<file path="src/rtl/xsystem86_rom_arbiter.sv">
// N-channel EPROM emulation arbiter: each 27xxx-style channel keeps a one-entry
// data/tag cache, refilled round-robin from one shared byte-wide external memory.
module xsystem86_rom_arbiter #(
  parameter int NUM_CHANNELS   = 4,
  parameter int ADDR_WIDTH     = 16,
  parameter int DATA_WIDTH     = 8,
  parameter int EXT_ADDR_WIDTH = 20,
  parameter int WAIT_STATES    = 3,
  parameter logic [NUM_CHANNELS*EXT_ADDR_WIDTH-1:0] CH_BASE = '0,
  parameter logic [NUM_CHANNELS*ADDR_WIDTH-1:0]     CH_MASK = '1
) (
  input  logic                               clk,
  input  logic                               rst,
  input  logic                               flush,
  input  logic [NUM_CHANNELS-1:0]            ch_ce_n,
  input  logic [NUM_CHANNELS-1:0]            ch_oe_n,
  input  logic [NUM_CHANNELS*ADDR_WIDTH-1:0] ch_addr,
  output logic [NUM_CHANNELS*DATA_WIDTH-1:0] ch_data,
  output logic [NUM_CHANNELS-1:0]            ch_ready,
  output logic [EXT_ADDR_WIDTH-1:0]          ext_addr,
  output logic                               ext_ce_n,
  output logic                               ext_oe_n,
  input  logic [DATA_WIDTH-1:0]              ext_data,
  output logic                               busy
);

  localparam int CW = (NUM_CHANNELS > 1) ? $clog2(NUM_CHANNELS) : 1;
  localparam int SW = EXT_ADDR_WIDTH + ADDR_WIDTH;

  typedef enum logic {IDLE, ACCESS} state_t;

  state_t                  state;
  logic [CW-1:0]           cur;
  logic [CW-1:0]           last_grant;
  logic [ADDR_WIDTH-1:0]   cur_tag;
  logic [3:0]              cnt;
  logic                    discard;
  logic [NUM_CHANNELS-1:0] valid;
  logic [ADDR_WIDTH-1:0]   tag      [NUM_CHANNELS];
  logic [DATA_WIDTH-1:0]   data_reg [NUM_CHANNELS];

  logic [ADDR_WIDTH-1:0]   maddr [NUM_CHANNELS];
  logic [NUM_CHANNELS-1:0] hit;
  logic [NUM_CHANNELS-1:0] req;
  logic [CW-1:0]           cand;
  logic [CW-1:0]           gnt;
  logic                    gnt_valid;
  logic [SW-1:0]           next_ext;

  // Per-channel decode; a deselected or output-disabled channel floats high.
  always_comb begin
    // NOTE: every combinational output gets a value on every path, so no latches.
    ch_data = '1;
    for (int k = 0; k < NUM_CHANNELS; k++) begin
      maddr[k] = ch_addr[k*ADDR_WIDTH +: ADDR_WIDTH] & CH_MASK[k*ADDR_WIDTH +: ADDR_WIDTH];
      hit[k]   = valid[k] && (tag[k] == maddr[k]);
      req[k]   = !ch_ce_n[k] && !hit[k];
      if (!ch_ce_n[k] && !ch_oe_n[k])
        ch_data[k*DATA_WIDTH +: DATA_WIDTH] = data_reg[k];
    end
  end

  assign ch_ready = hit;

  // Round-robin search starting just after the last granted channel.
  always_comb begin
    gnt_valid = 1'b0;
    gnt       = last_grant;
    cand      = '0;
    for (int i = 1; i <= NUM_CHANNELS; i++) begin
      cand = CW'((int'(last_grant) + i) % NUM_CHANNELS);
      if (!gnt_valid && req[cand]) begin
        gnt_valid = 1'b1;
        gnt       = cand;
      end
    end
  end

  assign next_ext = SW'(CH_BASE[gnt*EXT_ADDR_WIDTH +: EXT_ADDR_WIDTH]) + SW'(maddr[gnt]);

  // NOTE: state is updated with non-blocking assignments only, so every
  // read in this block sees the pre-edge value.
  always_ff @(posedge clk or posedge rst) begin
    if (rst) begin
      state      <= IDLE;
      cur        <= '0;
      last_grant <= CW'(NUM_CHANNELS - 1);
      cur_tag    <= '0;
      cnt        <= '0;
      discard    <= 1'b0;
      ext_addr   <= '0;
      ext_ce_n   <= 1'b1;
      ext_oe_n   <= 1'b1;
      busy       <= 1'b0;
      valid      <= '0;
      // NOTE: the cache arrays are a few flops per channel, not a RAM macro,
      // so resetting them costs nothing and gives all-ones reads after reset.
      for (int k = 0; k < NUM_CHANNELS; k++) begin
        tag[k]      <= '0;
        data_reg[k] <= '1;
      end
    end else begin
      if (flush)
        valid <= '0;
      case (state)
        IDLE: begin
          if (gnt_valid) begin
            cur        <= gnt;
            cur_tag    <= maddr[gnt];
            last_grant <= gnt;
            ext_addr   <= next_ext[EXT_ADDR_WIDTH-1:0];
            ext_ce_n   <= 1'b0;
            ext_oe_n   <= 1'b0;
            cnt        <= 4'(WAIT_STATES);
            discard    <= 1'b0;
            busy       <= 1'b1;
            state      <= ACCESS;
          end
        end
        ACCESS: begin
          if (flush)
            discard <= 1'b1;
          if (cnt != 4'd0) begin
            cnt <= cnt - 4'd1;
          end else begin
            // Capture always writes the tag latched at grant; a flush seen
            // during the access or on this edge leaves the entry invalid.
            data_reg[cur] <= ext_data;
            tag[cur]      <= cur_tag;
            valid[cur]    <= !discard && !flush;
            ext_ce_n      <= 1'b1;
            ext_oe_n      <= 1'b1;
            busy          <= 1'b0;
            state         <= IDLE;
          end
        end
        default: state <= IDLE;
      endcase
    end
  end

endmodule
</file>
<file path="config.mk">
export PLATFORM = asap7
export DESIGN_NAME = xsystem86_rom_arbiter
export DESIGN_NICKNAME = d
export VERILOG_FILES = /design/src/rtl/xsystem86_rom_arbiter.sv
export SDC_FILE = /design/constraint.sdc
export NUM_CORES = 1
export LEC_CHECK = 0
export BUFFER_PORTS_ARGS = -buffer_cell BUFx3_ASAP7_75t_R
export CAP_MARGIN = 20
export CORE_MARGIN = 1
export CORE_UTILIZATION = 53
export CORNER = TC
export DETAILED_ROUTE_END_ITERATION = 12
export PLACE_DENSITY = 0.87
export SLEW_MARGIN = 5
export SYNTH_ARGS = -nofsm -noshare
export SYNTH_HDL_FRONTEND = slang
export SYNTH_SLANG_ARGS = --single-unit
</file>
<file path="constraint.sdc">
# times in ps, capacitances in fF
create_clock -name clk -period 640 [get_ports clk]
set_input_delay 0 -clock clk [delete_from_list [all_inputs] [get_ports clk]]
set_output_delay 0 -clock clk [all_outputs]
set_load 0.5 [all_outputs]
</file>
==> impl_results.md, run 1 <==
* Post-DR vias/cell at 7.33
* Ys async rst share at 1.00
* Number of fill cells at 806
* HPWL Detailed at about 1900 um
* Die ar. at about 260 um^2
* Clock Tree Buf Depth at 2
* Slowest CP cell: NAND3x2
* Worst EP required at approximately 700 ps
* Net count of the finished layout at between 1000 and 1500
* Clock Latency Late Sink at 88 ps
* Crit Path Class: flip-flop to flip-flop
* CP Max Fanout at 33
* Tot GR Track Use at 0.138
* Via Count at roughly 9000
* Root buffer cell: BUFx4
* Row count at 52
* Synth Instances at 688
* Worst path most repeated cell: BUFx2
* Crit-path cells: XOR2x2 -> AND4x1 -> AND4x1 -> AOI21x1 -> OR3x2 -> NAND3x2 -> AOI211x1 -> BUFx2 -> AOI221x1 -> BUFx2 -> BUFx2
* Syn avg cell area at 0.156 um^2
* DRC violation count after routing at 0
* Ant diodes at 0
* Pwr per Cell Area at 10400 nW/um^2
* Worst Tran Pin Value at between 200 and 250 ps
* Combinational share of power at 0.472
* Antenna viol nets, final at 0
* Fmax at between 1500 and 2000 MHz
* Total clock buffers created by CTS at 17
* Power share of the clock group at 0.170
* Minimum clock period at 585 ps
* Drt initial violations at roughly 270
* RSZ-0062 raised after global routing: false
* Number of synthesized register bits at ~130
* Internal at between 0.9 and 1 mW
* P_sw at approximately 0.53 mW
* Relative slew slack at 0.258
* Switching part of the total at 0.355
* Yosys warning count at 1
* Number of global-route vias before repair at approximately 8400
* CP Capture Type: flip-flop
* Worst R2R End: ext_addr[3]$_DFFE_PP0P_
* Flop pwr share at 0.358
* Yosys cell types at 42
* Hold Crit Depth at 7
* M3 Wirelength at 1480 um
* Final setup fails at 0
* Final cycle utilization of the critical path at 0.914
* Clock skew at 9.76 ps
* Worst Reg2Reg Path Length in Cells at 11
* Starting density of the core at 0.538
* Die Y at 16.2 um
* Mapped Area at approximately 110 um^2
* Congestion Overflow GR at 0
* WL final at between 2000 and 3000 um
* Sequential share of the synthesized area at 0.452
* Max reg flops at 64
* Die Wd at ~16 um
* Fin. max-slew vios at 0
* Port Buffer Count at between 100 and 150
* Core Area at around 200 um^2
* H-tree depth at 4
* Drt pass-1 iters at 4
* Min-Delay Endpoint: ext_addr[0]$_DFFE_PP0P_
* Crit start category: flip-flop
* Hold path startpoint: ch_addr[0]
* CTS tree: done
* Crit path DAT at roughly 650 ps
* Worst hold path type: input pin to flip-flop
* Largest net degree at the start of global routing at between 70 and 80
* Main flop type after synthesis: DFFASRHQNx1
* Post-route setup slack at 54.9 ps
* M4 wire length at roughly 540 um
* DRT M2 WL at between 800 and 900 um
* Max Cap Viol at 0
* First-pass GRT wire length at 4560 um
* Crit Reg-Reg Startpoint: tag[25]$_DFFE_PP0P_
* Status: complete, no violations
* Post-Place Setup Slack at ~130 ps
* Worst VDD drop at approximately 3.5 mV
* Share of layout cells above drive strength 1 at 0.470
* Clock sink count at 128
* Area Growth Syn to Fin at 33.4%
* Clock transition at the registers of the reported paths at 16 ps
* CP peak stage delay at about 130 ps
* # IOs at 142
* Final Wtd Congestion at 0.576
* R2R Setup Slk at approximately 55 ps
* Final setup TNS at 0 ps
* Drt wl/cell at approximately 2.4 um
* Final hold vios at 0
* Leak pwr at 101 nW
critical path, delay by kind of cell (launching register included):
family,cells,cell delay (ps)
AOI/OAI and AO/OA,3,79
xor gates and xnor gates,1,41
buffers and inverters,3,74
DFF,1,75
and+or+nand+nor,4,277
logic make-up after synthesis:
group           after synthesis  share of synthesized area
compound gates              193                      0.225
simple gates                245                      0.209
xor+xnor                     42                     0.0632
other cells                   2                   0.000815
buf+inv                      78                     0.0494
flops                       128                      0.452
layer usage:
metal / global-route usage / vias up / share of wire
M1: - / 3124 / -
M2: 0.310 / 4764 / 0.28
M3: 0.283 / 990 / 0.50
M4: 0.0420 / 142 / 0.18
M5: 0.0410 / 0 / 0.043
M6: 0 / 0 / 0
M7: 0 / - / 0
power by group through the flow:
stage                     clock network [mW]  registers [mW]  logic (mW)
after floorplan                            0           0.519       0.501
after global placement                     0           0.529       0.585
after detailed placement                   0           0.531       0.591
after CTS                              0.251           0.527       0.682
after global routing                   0.260           0.537       0.726
final                                  0.253           0.532       0.702
stage by stage:
step / power, mW / cell area [um^2] / instances / util / hold WS, ps
6_report: 1.49 / 143 / 1231 / 0.718 / 3.82
5_1_grt: 1.52 / 143 / 1231 / 0.718 / 3.27
4_1_cts: 1.46 / 143 / 1230 / 0.718 / 0.391
3_5_place_dp: 1.12 / 125 / 1021 / 0.626 / 29.9
3_3_place_gp: 1.11 / 125 / 1021 / 0.626 / 30.0
2_1_floorplan: 1.02 / 113 / 818 / - / 10.4
what timing repair did:
action | in CTS | in global routing
gates resized for setup | 0 | 0
hold buffers | 178 | 1
setup buffers | 0 | 0
hold endpoints to repair | 105 | 1
final cells by class:
class                           count  area, um^2  share of cell area
Multi-Input combinational cell    480        53.4               0.373
Sequential cell                   128        48.5               0.339
Timing Repair Buffer              322        25.6               0.179
Tie cell                          132        5.77              0.0403
Clock buffer                       24        4.68              0.0327
Tap cell                          104        3.03              0.0212
Inverter                           34        1.55              0.0108
Clock inverter                      7       0.554             0.00387
cells in the final DEF (no fill, tap or decap), types with 2 or more instances in the layout:
cell type	count
BUFx8	4
TIELOx1	4
AO32x1	2
AND3x1	24
NOR3x1	2
BUFx2	179
OR2x2	7
AOI211x1	17
XOR2x1	3
DFFASRHQNx1	128
AND2x2	6
AO22x1	2
OR4x1	4
BUFx3	142
TIEHIx1	128
AOI221x1	16
OA21x2	105
AND5x1	4
AOI22x1	23
AOI21x1	4
BUFx10	19
OR3x1	11
XOR2x2	28
OAI21x1	3
AO21x1	6
NOR2x1	11
OA22x2	6
NAND2x1	142
INVx1	32
AND4x1	29
INVx3	5
OA211x2	7
XNOR2x2	11
INVx4	2
cells in the mapped netlist (4+ instances only):
master / number / area (um^2)
OR3x1: 11 / 0.962
DFFASRHQNx1: 128 / 48.5
BUFx2: 34 / 2.48
AND2x2: 6 / 0.525
OA211x2: 7 / 0.816
AND5x1: 4 / 0.467
INVx1: 33 / 1.44
OR2x2: 7 / 0.612
AND3x1: 24 / 2.10
XNOR2x2: 11 / 1.76
AO21x1: 6 / 0.525
AND4x1: 29 / 2.96
OR4x1: 4 / 0.408
BUFx6f: 4 / 0.583
AOI21x1: 4 / 0.467
AOI221x1: 16 / 3.27
NAND2x1: 142 / 12.4
AOI22x1: 23 / 3.35
XOR2x2: 28 / 4.49
AOI211x1: 17 / 2.97
OA21x2: 105 / 10.7
NOR2x1: 11 / 0.962
OA22x2: 6 / 0.875
worst max path at each step:
stage / startpoint / endpoint / slack (ps)
final: tag[25]$_DFFE_PP0P_ / ext_addr[3]$_DFFE_PP0P_ / 55
after global routing: tag[25]$_DFFE_PP0P_ / ext_addr[3]$_DFFE_PP0P_ / 48
after detailed placement: tag[25]$_DFFE_PP0P_ / ext_addr[9]$_DFFE_PP0P_ / 132
after floorplan: rst / data_reg[0]$_DFFE_PP1P_ / 94
after CTS: tag[25]$_DFFE_PP0P_ / ext_addr[9]$_DFFE_PP0P_ / 78
after global placement: tag[25]$_DFFE_PP0P_ / ext_addr[3]$_DFFE_PP0P_ / 141
Power figures use the tool's default switching activity.
==> run 2: changes to the inputs <==
--- a/config.mk
+++ b/config.mk
@@ -8,10 +8,11 @@
 export BUFFER_PORTS_ARGS = -buffer_cell BUFx3_ASAP7_75t_R
 export CAP_MARGIN = 20
 export CORE_MARGIN = 1
-export CORE_UTILIZATION = 53
+export CORE_UTILIZATION = 36
 export CORNER = TC
 export DETAILED_ROUTE_END_ITERATION = 12
-export PLACE_DENSITY = 0.87
+export PLACE_DENSITY = 0.67
+export RECOVER_POWER = 25
 export SLEW_MARGIN = 5
 export SYNTH_ARGS = -nofsm -noshare
 export SYNTH_HDL_FRONTEND = slang
==> run 2 against run 1 <==
  * The flow now finishes with violations (slew limit)
  * Worst setup slack gained 11 ps
  * Routed wire length fell by 2.1%
  * Register-to-register slack gained 11 ps
  * Utilization is 23 points lower
  * Cell area grew 0.62%
  * Worst hold slack worse by 0.70 ps
  * Clock-buffer cell count decreased by 6
  * Via count is 2.9% lower
  * Highest routed layer unchanged
==> impl_results.md, run 2 (synthesized netlist as in run 1, its figures left out) <==
* Fmax at ~1700 MHz
* Worst Tran Pin Value at 338 ps
* Crit start category: flip-flop
* Final Util at 0.492
* CP peak stage delay at ~130 ps
* Most frequent cells in the layout: BUFx2, NAND2x1, BUFx3, DFFASRHQNx1, TIEHIx1
* Clock skew at ~6.3 ps
* Area Growth Syn to Fin at 34.2%
* Max reg flops at 64
* Drt wl/cell at between 2 and 2.5 um
* R2R Setup Slk at 66 ps
* Drt pass-1 iters at 4
* Clock Latency Late Sink at around 84 ps
* Finished Cell Area at between 100 and 150 um^2
* Failing checks: slew limit
* Worst Reg2Reg Path Length in Cells at 11
* Leak pwr at 100 nW
* CTS tree: done
* Number of gates resized after cts at 0
* Final cycle utilization of the critical path at 0.897
* Post-DR vias/cell at 6.99
* Hold Crit Depth at 5
* Fin. max-slew vios at 53
* DRC violation count after routing at 0
* Drt initial violations at 221
* Final hold vios at 0
* RSZ-0062 raised after global routing: false
* H-tree depth at 4
* M4 wire length at 356 um
* # IOs at around 140
* Number of global-route vias before repair at 7945
* Worst R2R End: ext_addr[5]$_DFFE_PP0P_
* Slowest CP cell: NAND3x2
* Register area at around 49 um^2
* Share of layout cells above drive strength 1 at 0.469
* Die Wd at 19.3 um
* Tot GR Track Use at 0.0957
* Status: finished, violations left
* Crit path DAT at approximately 640 ps
* First-pass GRT wire length at around 4400 um
* Final setup fails at 0
* Number of fill cells at 1467
* Ant diodes at 0
* Hold path startpoint: ch_ce_n[2]
* Core Area at between 200 and 300 um^2
* Most common cell after layout, fill and taps aside: BUFx2
* Net count of the finished layout at 1197
* Worst path most repeated cell: BUFx2
* Final setup TNS at 0 ps
* Antenna viol nets, final at 0
* Row count at 63
* Relative slew slack at -0.0556
* Minimum clock period at 574 ps
* Starting density of the core at 0.366
* Die Y at 19.3 um
* Crit Reg-Reg Startpoint: tag[25]$_DFFE_PP0P_
* CP Max Fanout at 33
* Final Wtd Congestion at approximately 0.58
* Die ar. at around 370 um^2
* Pwr per Cell Area at 10100 nW/um^2
* Hold_buf cts at approximately 180
* Clock Tree Buf Depth at 2
* Crit Path Class: flip-flop to flip-flop
* Port Buffer Count at ~140
* Final Power at around 1.5 mW
* Root buffer cell: BUFx4
* Worst hold path type: input pin to flip-flop
* Clock transition at the registers of the reported paths at between 15 and 20 ps
* M3 Wirelength at ~1400 um
* Setup repair bufs after CTS at 0
* Min-Delay Endpoint: discard$_DFFE_PP0P_
* Worst VDD drop at around 3.0 mV
* WL final at 2920 um
* Via Count at ~8800
* Crit-path cells: XOR2x2 -> AND4x1 -> AND4x1 -> AOI21x1 -> OR3x2 -> NAND3x2 -> AOI211x1 -> BUFx2 -> AOI221x1 -> BUFx2 -> BUFx2
* Multi-input gate area at 53.4 um^2
* HPWL Detailed at roughly 2100 um
* Largest net degree at the start of global routing at 66
* Worst EP required at 704 ps
* Clock sink count at 128
* Max Cap Viol at 0
* Total clock buffers created by CTS at 17
* DRT M2 WL at 1100 um
* CP Capture Type: flip-flop
* Congestion Overflow GR at 0
* Placed inst area at approximately 130 um^2
run 2: worst max-delay path by stage:
stage	endpoint	from	slack, ps
floorplan	data_reg[0]$_DFFE_PP1P_	rst	94
global placement	ext_addr[3]$_DFFE_PP0P_	tag[25]$_DFFE_PP0P_	136
detailed placement	ext_addr[2]$_DFFE_PP0P_	tag[25]$_DFFE_PP0P_	132
CTS	ext_addr[12]$_DFFE_PP0P_	tag[25]$_DFFE_PP0P_	78
global route	ext_addr[3]$_DFFE_PP0P_	tag[22]$_DFFE_PP0P_	49
finish	ext_addr[5]$_DFFE_PP0P_	tag[25]$_DFFE_PP0P_	66
run 2: worst max-delay path, delay by kind of cell, from the launching register on:
kind,cells,cell delay [ps]
compound gates,3,77
flops,1,74
simple gates,4,280
buf+inv,3,71
xor+xnor,1,41
run 2: layer usage:
layer / vias up / GRT usage / part of all wire
M7: - / 0 / 0
M6: 0 / 0 / 0
M5: 0 / 0.0229 / 0.033
M4: 97 / 0.0270 / 0.12
M3: 679 / 0.181 / 0.47
M2: 4857 / 0.240 / 0.38
M1: 3121 / - / -
run 2: power breakdown:
group | switching, mW | internal, mW | total (mW)
Clock | 0.118 | 0.129 | 0.248
Sequential | 0.110 | 0.416 | 0.526
Combinational | 0.300 | 0.388 | 0.688
Total | 0.528 | 0.934 | 1.46
run 2: area by class of cell:
type                       instances  share of cell area
inverter                          34              0.0104
sequential                       128               0.337
timing repair buffer             321               0.177
clock buffer                      18              0.0248
tap                              126              0.0255
multi-input combinational        480               0.371
clock inverter                    14              0.0147
tie                              132              0.0401
run 2: stage by stage:
step                      worst slack [ps]  cells  hold WS (ps)
after floorplan                       94.1    818          10.4
after global placement                 136   1043          30.0
after detailed placement               132   1043          30.2
after CTS                             78.5   1253          1.52
after global routing                  49.3   1253          3.45
final                                 65.9   1253          3.12
==> run 3: changes to the inputs <==
--- a/config.mk
+++ b/config.mk
@@ -5,13 +5,14 @@
 export SDC_FILE = /design/constraint.sdc
 export NUM_CORES = 1
 export LEC_CHECK = 0
+export ABC_AREA = 1
 export BUFFER_PORTS_ARGS = -buffer_cell BUFx3_ASAP7_75t_R
 export CAP_MARGIN = 20
 export CORE_MARGIN = 1
 export CORE_UTILIZATION = 36
 export CORNER = TC
 export DETAILED_ROUTE_END_ITERATION = 12
-export PLACE_DENSITY = 0.67
+export PLACE_DENSITY = 0.66
 export RECOVER_POWER = 25
 export SLEW_MARGIN = 5
 export SYNTH_ARGS = -nofsm -noshare
==> constraint.sdc (replaced) <==
# times in ps, capacitances in fF
create_clock -name clk -period 640 [get_ports clk]
set_input_delay 0 -clock clk [delete_from_list [all_inputs] [get_ports clk]]
set_output_delay 0 -clock clk [all_outputs]
set_load 10 [all_outputs]
==> run 3 against run 2 <==
  * The run still ends with slew limit unresolved
  * Global-route usage down 0.11 points
  * Worst setup slack worse by 17 ps
  * Fmax down 2.8%
  * Sequential share of layout area is 4.6 points lower
  * Register-to-register slack got worse by 17 ps
  * Total power rose by 32%
  * First-iteration DRC count increased by 6.8%
  * Sequential power decreased by 6.7%
  * Critical path depth up 8
  * Cell area increased by 16%
  * Clock skew grew 2.0 ps
  * Worst hold slack improved by 3.3 ps
==> impl_results.md, run 3 <==
* Minimum clock period at between 500 and 600 ps
* CP peak stage delay at about 78 ps
* Max layer used: M5
* Die Wd at 20.8 um
* Clock skew at 8.24 ps
* Fmax at approximately 1700 MHz
* Drt wl/cell at roughly 2.1 um
* WL final at roughly 3400 um
* Ant diodes at 0
* Die Y at ~21 um
* Synth Instances at 979
* Count leader, synth: NOR2x1
* Fin. max-slew vios at 80
* Antenna viol nets, final at 0
* Sequential share of the synthesized area at 0.379
* Syn avg cell area at about 0.13 um^2
* Final hold vios at 0
* Crit Path Class: flip-flop to flip-flop
* Main flop type after synthesis: DFFASRHQNx1
* Hold Crit Depth at 7
* Starting density of the core at 0.365
* Most frequent cells in the layout: BUFx2, NOR2x1, INVx1, BUFx3
* Most common cell after layout, fill and taps aside: BUFx2
* Worst Reg2Reg Path Length in Cells at 19
* Root buffer cell: BUFx4
* DRT M2 WL at ~1300 um
* Max Cap Viol at 0
* Leak pwr at 115 nW
* Worst path most repeated cell: BUFx2
* Worst EP required at around 710 ps
* Congestion Overflow GR at 0
* Synth top area share at 0.379
* DP Cell Count at between 1000 and 1500
* Ranking of synthesized cells by area: DFFASRHQNx1, NOR2x1, AO21x1
* Final Wtd Congestion at roughly 0.6
* Hold Worst Slack at between 6 and 7 ps
* Status: finished, violations left
* RSZ-0062 raised after global routing: false
* Clock transition at the registers of the reported paths at roughly 15 ps
* Area Growth Syn to Fin at 30.3%
* Worst Tran Pin Value at 432 ps
* CP Capture Type: flip-flop
* Crit start category: flip-flop
* Tot GR Track Use at 0.0946
* Worst hold path type: input pin to flip-flop
* Yosys cell types at 36
* Pwr per Cell Area at between 10000 and 15000 nW/um^2
* Clock Latency Late Sink at 88 ps
* Post-DR vias/cell at 6.64
* Relative slew slack at -0.349
* Worst VDD drop at between 3 and 4 mV
* First-pass GRT wire length at 5120 um
* Core Area at 350 um^2
* Drt initial violations at around 240
* Yosys warning count at 1
* Final setup fails at 0
* M4 wire length at approximately 390 um
* Ys async rst share at 1.00
* Setup repair bufs after CTS at 0
* Failing checks: slew limit
* Number of global-route vias before repair at 9485
* Net count of the finished layout at 1512
* Crit-path cells: XOR2x2 -> NAND2x1 -> INVx1 -> NAND2x1 -> NOR2x1 -> NAND3x1 -> AOI21x1 -> OAI21x1 -> NAND2x1 -> OAI21x1 -> XOR2x2 -> BUFx3 -> AND2x2 -> BUFx2 -> OAI21x1 -> BUFx2 -> AOI21x1 -> BUFx2 -> BUFx2
* Share of layout cells above drive strength 1 at 0.334
* Total clock buffers created by CTS at 17
* Clock Tree Buf Depth at 2
* Crit path DAT at approximately 660 ps
* Max reg flops at 64
* # IOs at around 140
* Final setup TNS at 0 ps
* Clock sink count at approximately 130
* M3 Wirelength at around 1600 um
* Drt pass-1 iters at 3
* Final cycle utilization of the critical path at 0.923
* Row count at around 70
* Yosys top cell by area: DFFASRHQNx1
* Mapped Area at between 100 and 150 um^2
* DRC violation count after routing at 0
* HPWL Detailed at 2490 um
* Leading post-synthesis cells by instance count: NOR2x1, INVx1, DFFASRHQNx1, AO21x1, NAND2x1
* CP Max Fanout at 22
* Port Buffer Count at around 140
* Final Non-Filler Cells at ~1600
* Via Count at ~10000
* H-tree depth at 4
* Number of synthesized register bits at about 130
* Slowest CP cell: XOR2x2
* Largest net degree at the start of global routing at slightly below 70
* Die ar. at between 400 and 500 um^2
* CTS tree: done
[run 3: worst paths after layout]
kind	to	slack [ps]	start
worst max-delay path	ext_addr[11]$_DFFE_PP0P_	49	tag[56]$_DFFE_PP0P_
worst min-delay path	ext_addr[6]$_DFFE_PP0P_	6	ch_addr[6]
worst max register to register	ext_addr[11]$_DFFE_PP0P_	49	tag[56]$_DFFE_PP0P_
worst min register to register	cnt[2]$_DFFE_PP0P_	57	cnt[2]$_DFFE_PP0P_
max in group asynchronous	tag[63]$_DFFE_PP0P_	265	rst
min in group asynchronous	data_reg[11]$_DFFE_PP1P_	133	rst
[run 3: layout make-up]
class | instances | area (um^2)
multi-input cells | 661 | 69.5
fillers | 1869 | 184
clock inverters | 6 | 0.510
inverters | 147 | 6.47
tie cells | 132 | 5.77
well taps | 138 | 4.02
clock buffers | 25 | 4.71
flip-flops and latches | 128 | 48.5
repair buffers | 342 | 27.0
[run 3: stage by stage]
step | utilization | cell area [um^2] | power [mW] | setup WS [ps]
4_1_cts | 0.476 | 167 | 1.92 | 60.7
5_1_grt | 0.476 | 167 | 1.99 | 32.3
3_3_place_gp | 0.420 | 147 | 1.51 | 131
3_5_place_dp | 0.420 | 147 | 1.52 | 124
6_report | 0.476 | 167 | 1.93 | 49.4
2_1_floorplan | - | 134 | 1.38 | 94.1
[run 3: critical path, delay by kind of cell, from the launching register on]
kind,cells,cell delay [ps]
AND/OR/NAND/NOR,6,120
AO/OA/AOI/OAI,5,93
flip-flops,1,76
buffers and inverters,6,146
XOR/XNOR,2,121
[run 3: power breakdown]
part | switching, mW | internal [mW] | total, mW | leakage [nW]
Clock | 0.100 | 0.154 | 0.254 | 7.53
Sequential | 0.111 | 0.380 | 0.491 | 21.3
Combinational | 0.659 | 0.524 | 1.18 | 86.6
[run 3: what timing repair did]
| item | CTS | global route |
|---|---|---|
| endpoints found under the hold margin | 113 | 0 |
| hold buffers | 196 | 0 |
| resized for setup | 0 | 0 |
[run 3: kinds of logic after synthesis]
group / Yosys count / synth area share
AND/OR/NAND/NOR: 344 / 0.252
AO/OA/AOI/OAI: 258 / 0.218
buffers and inverters: 188 / 0.0763
flip-flops: 128 / 0.379
XOR/XNOR: 59 / 0.0740
other: 2 / 0.000684
[run 3: metal layers]
metal  vias to the layer above  global-route usage
M1                        3931                   -
M2                        5751               0.232
M3                         685               0.183
M4                         122              0.0240
M5                           0              0.0237
M6                           0                   0
M7                           -                   0
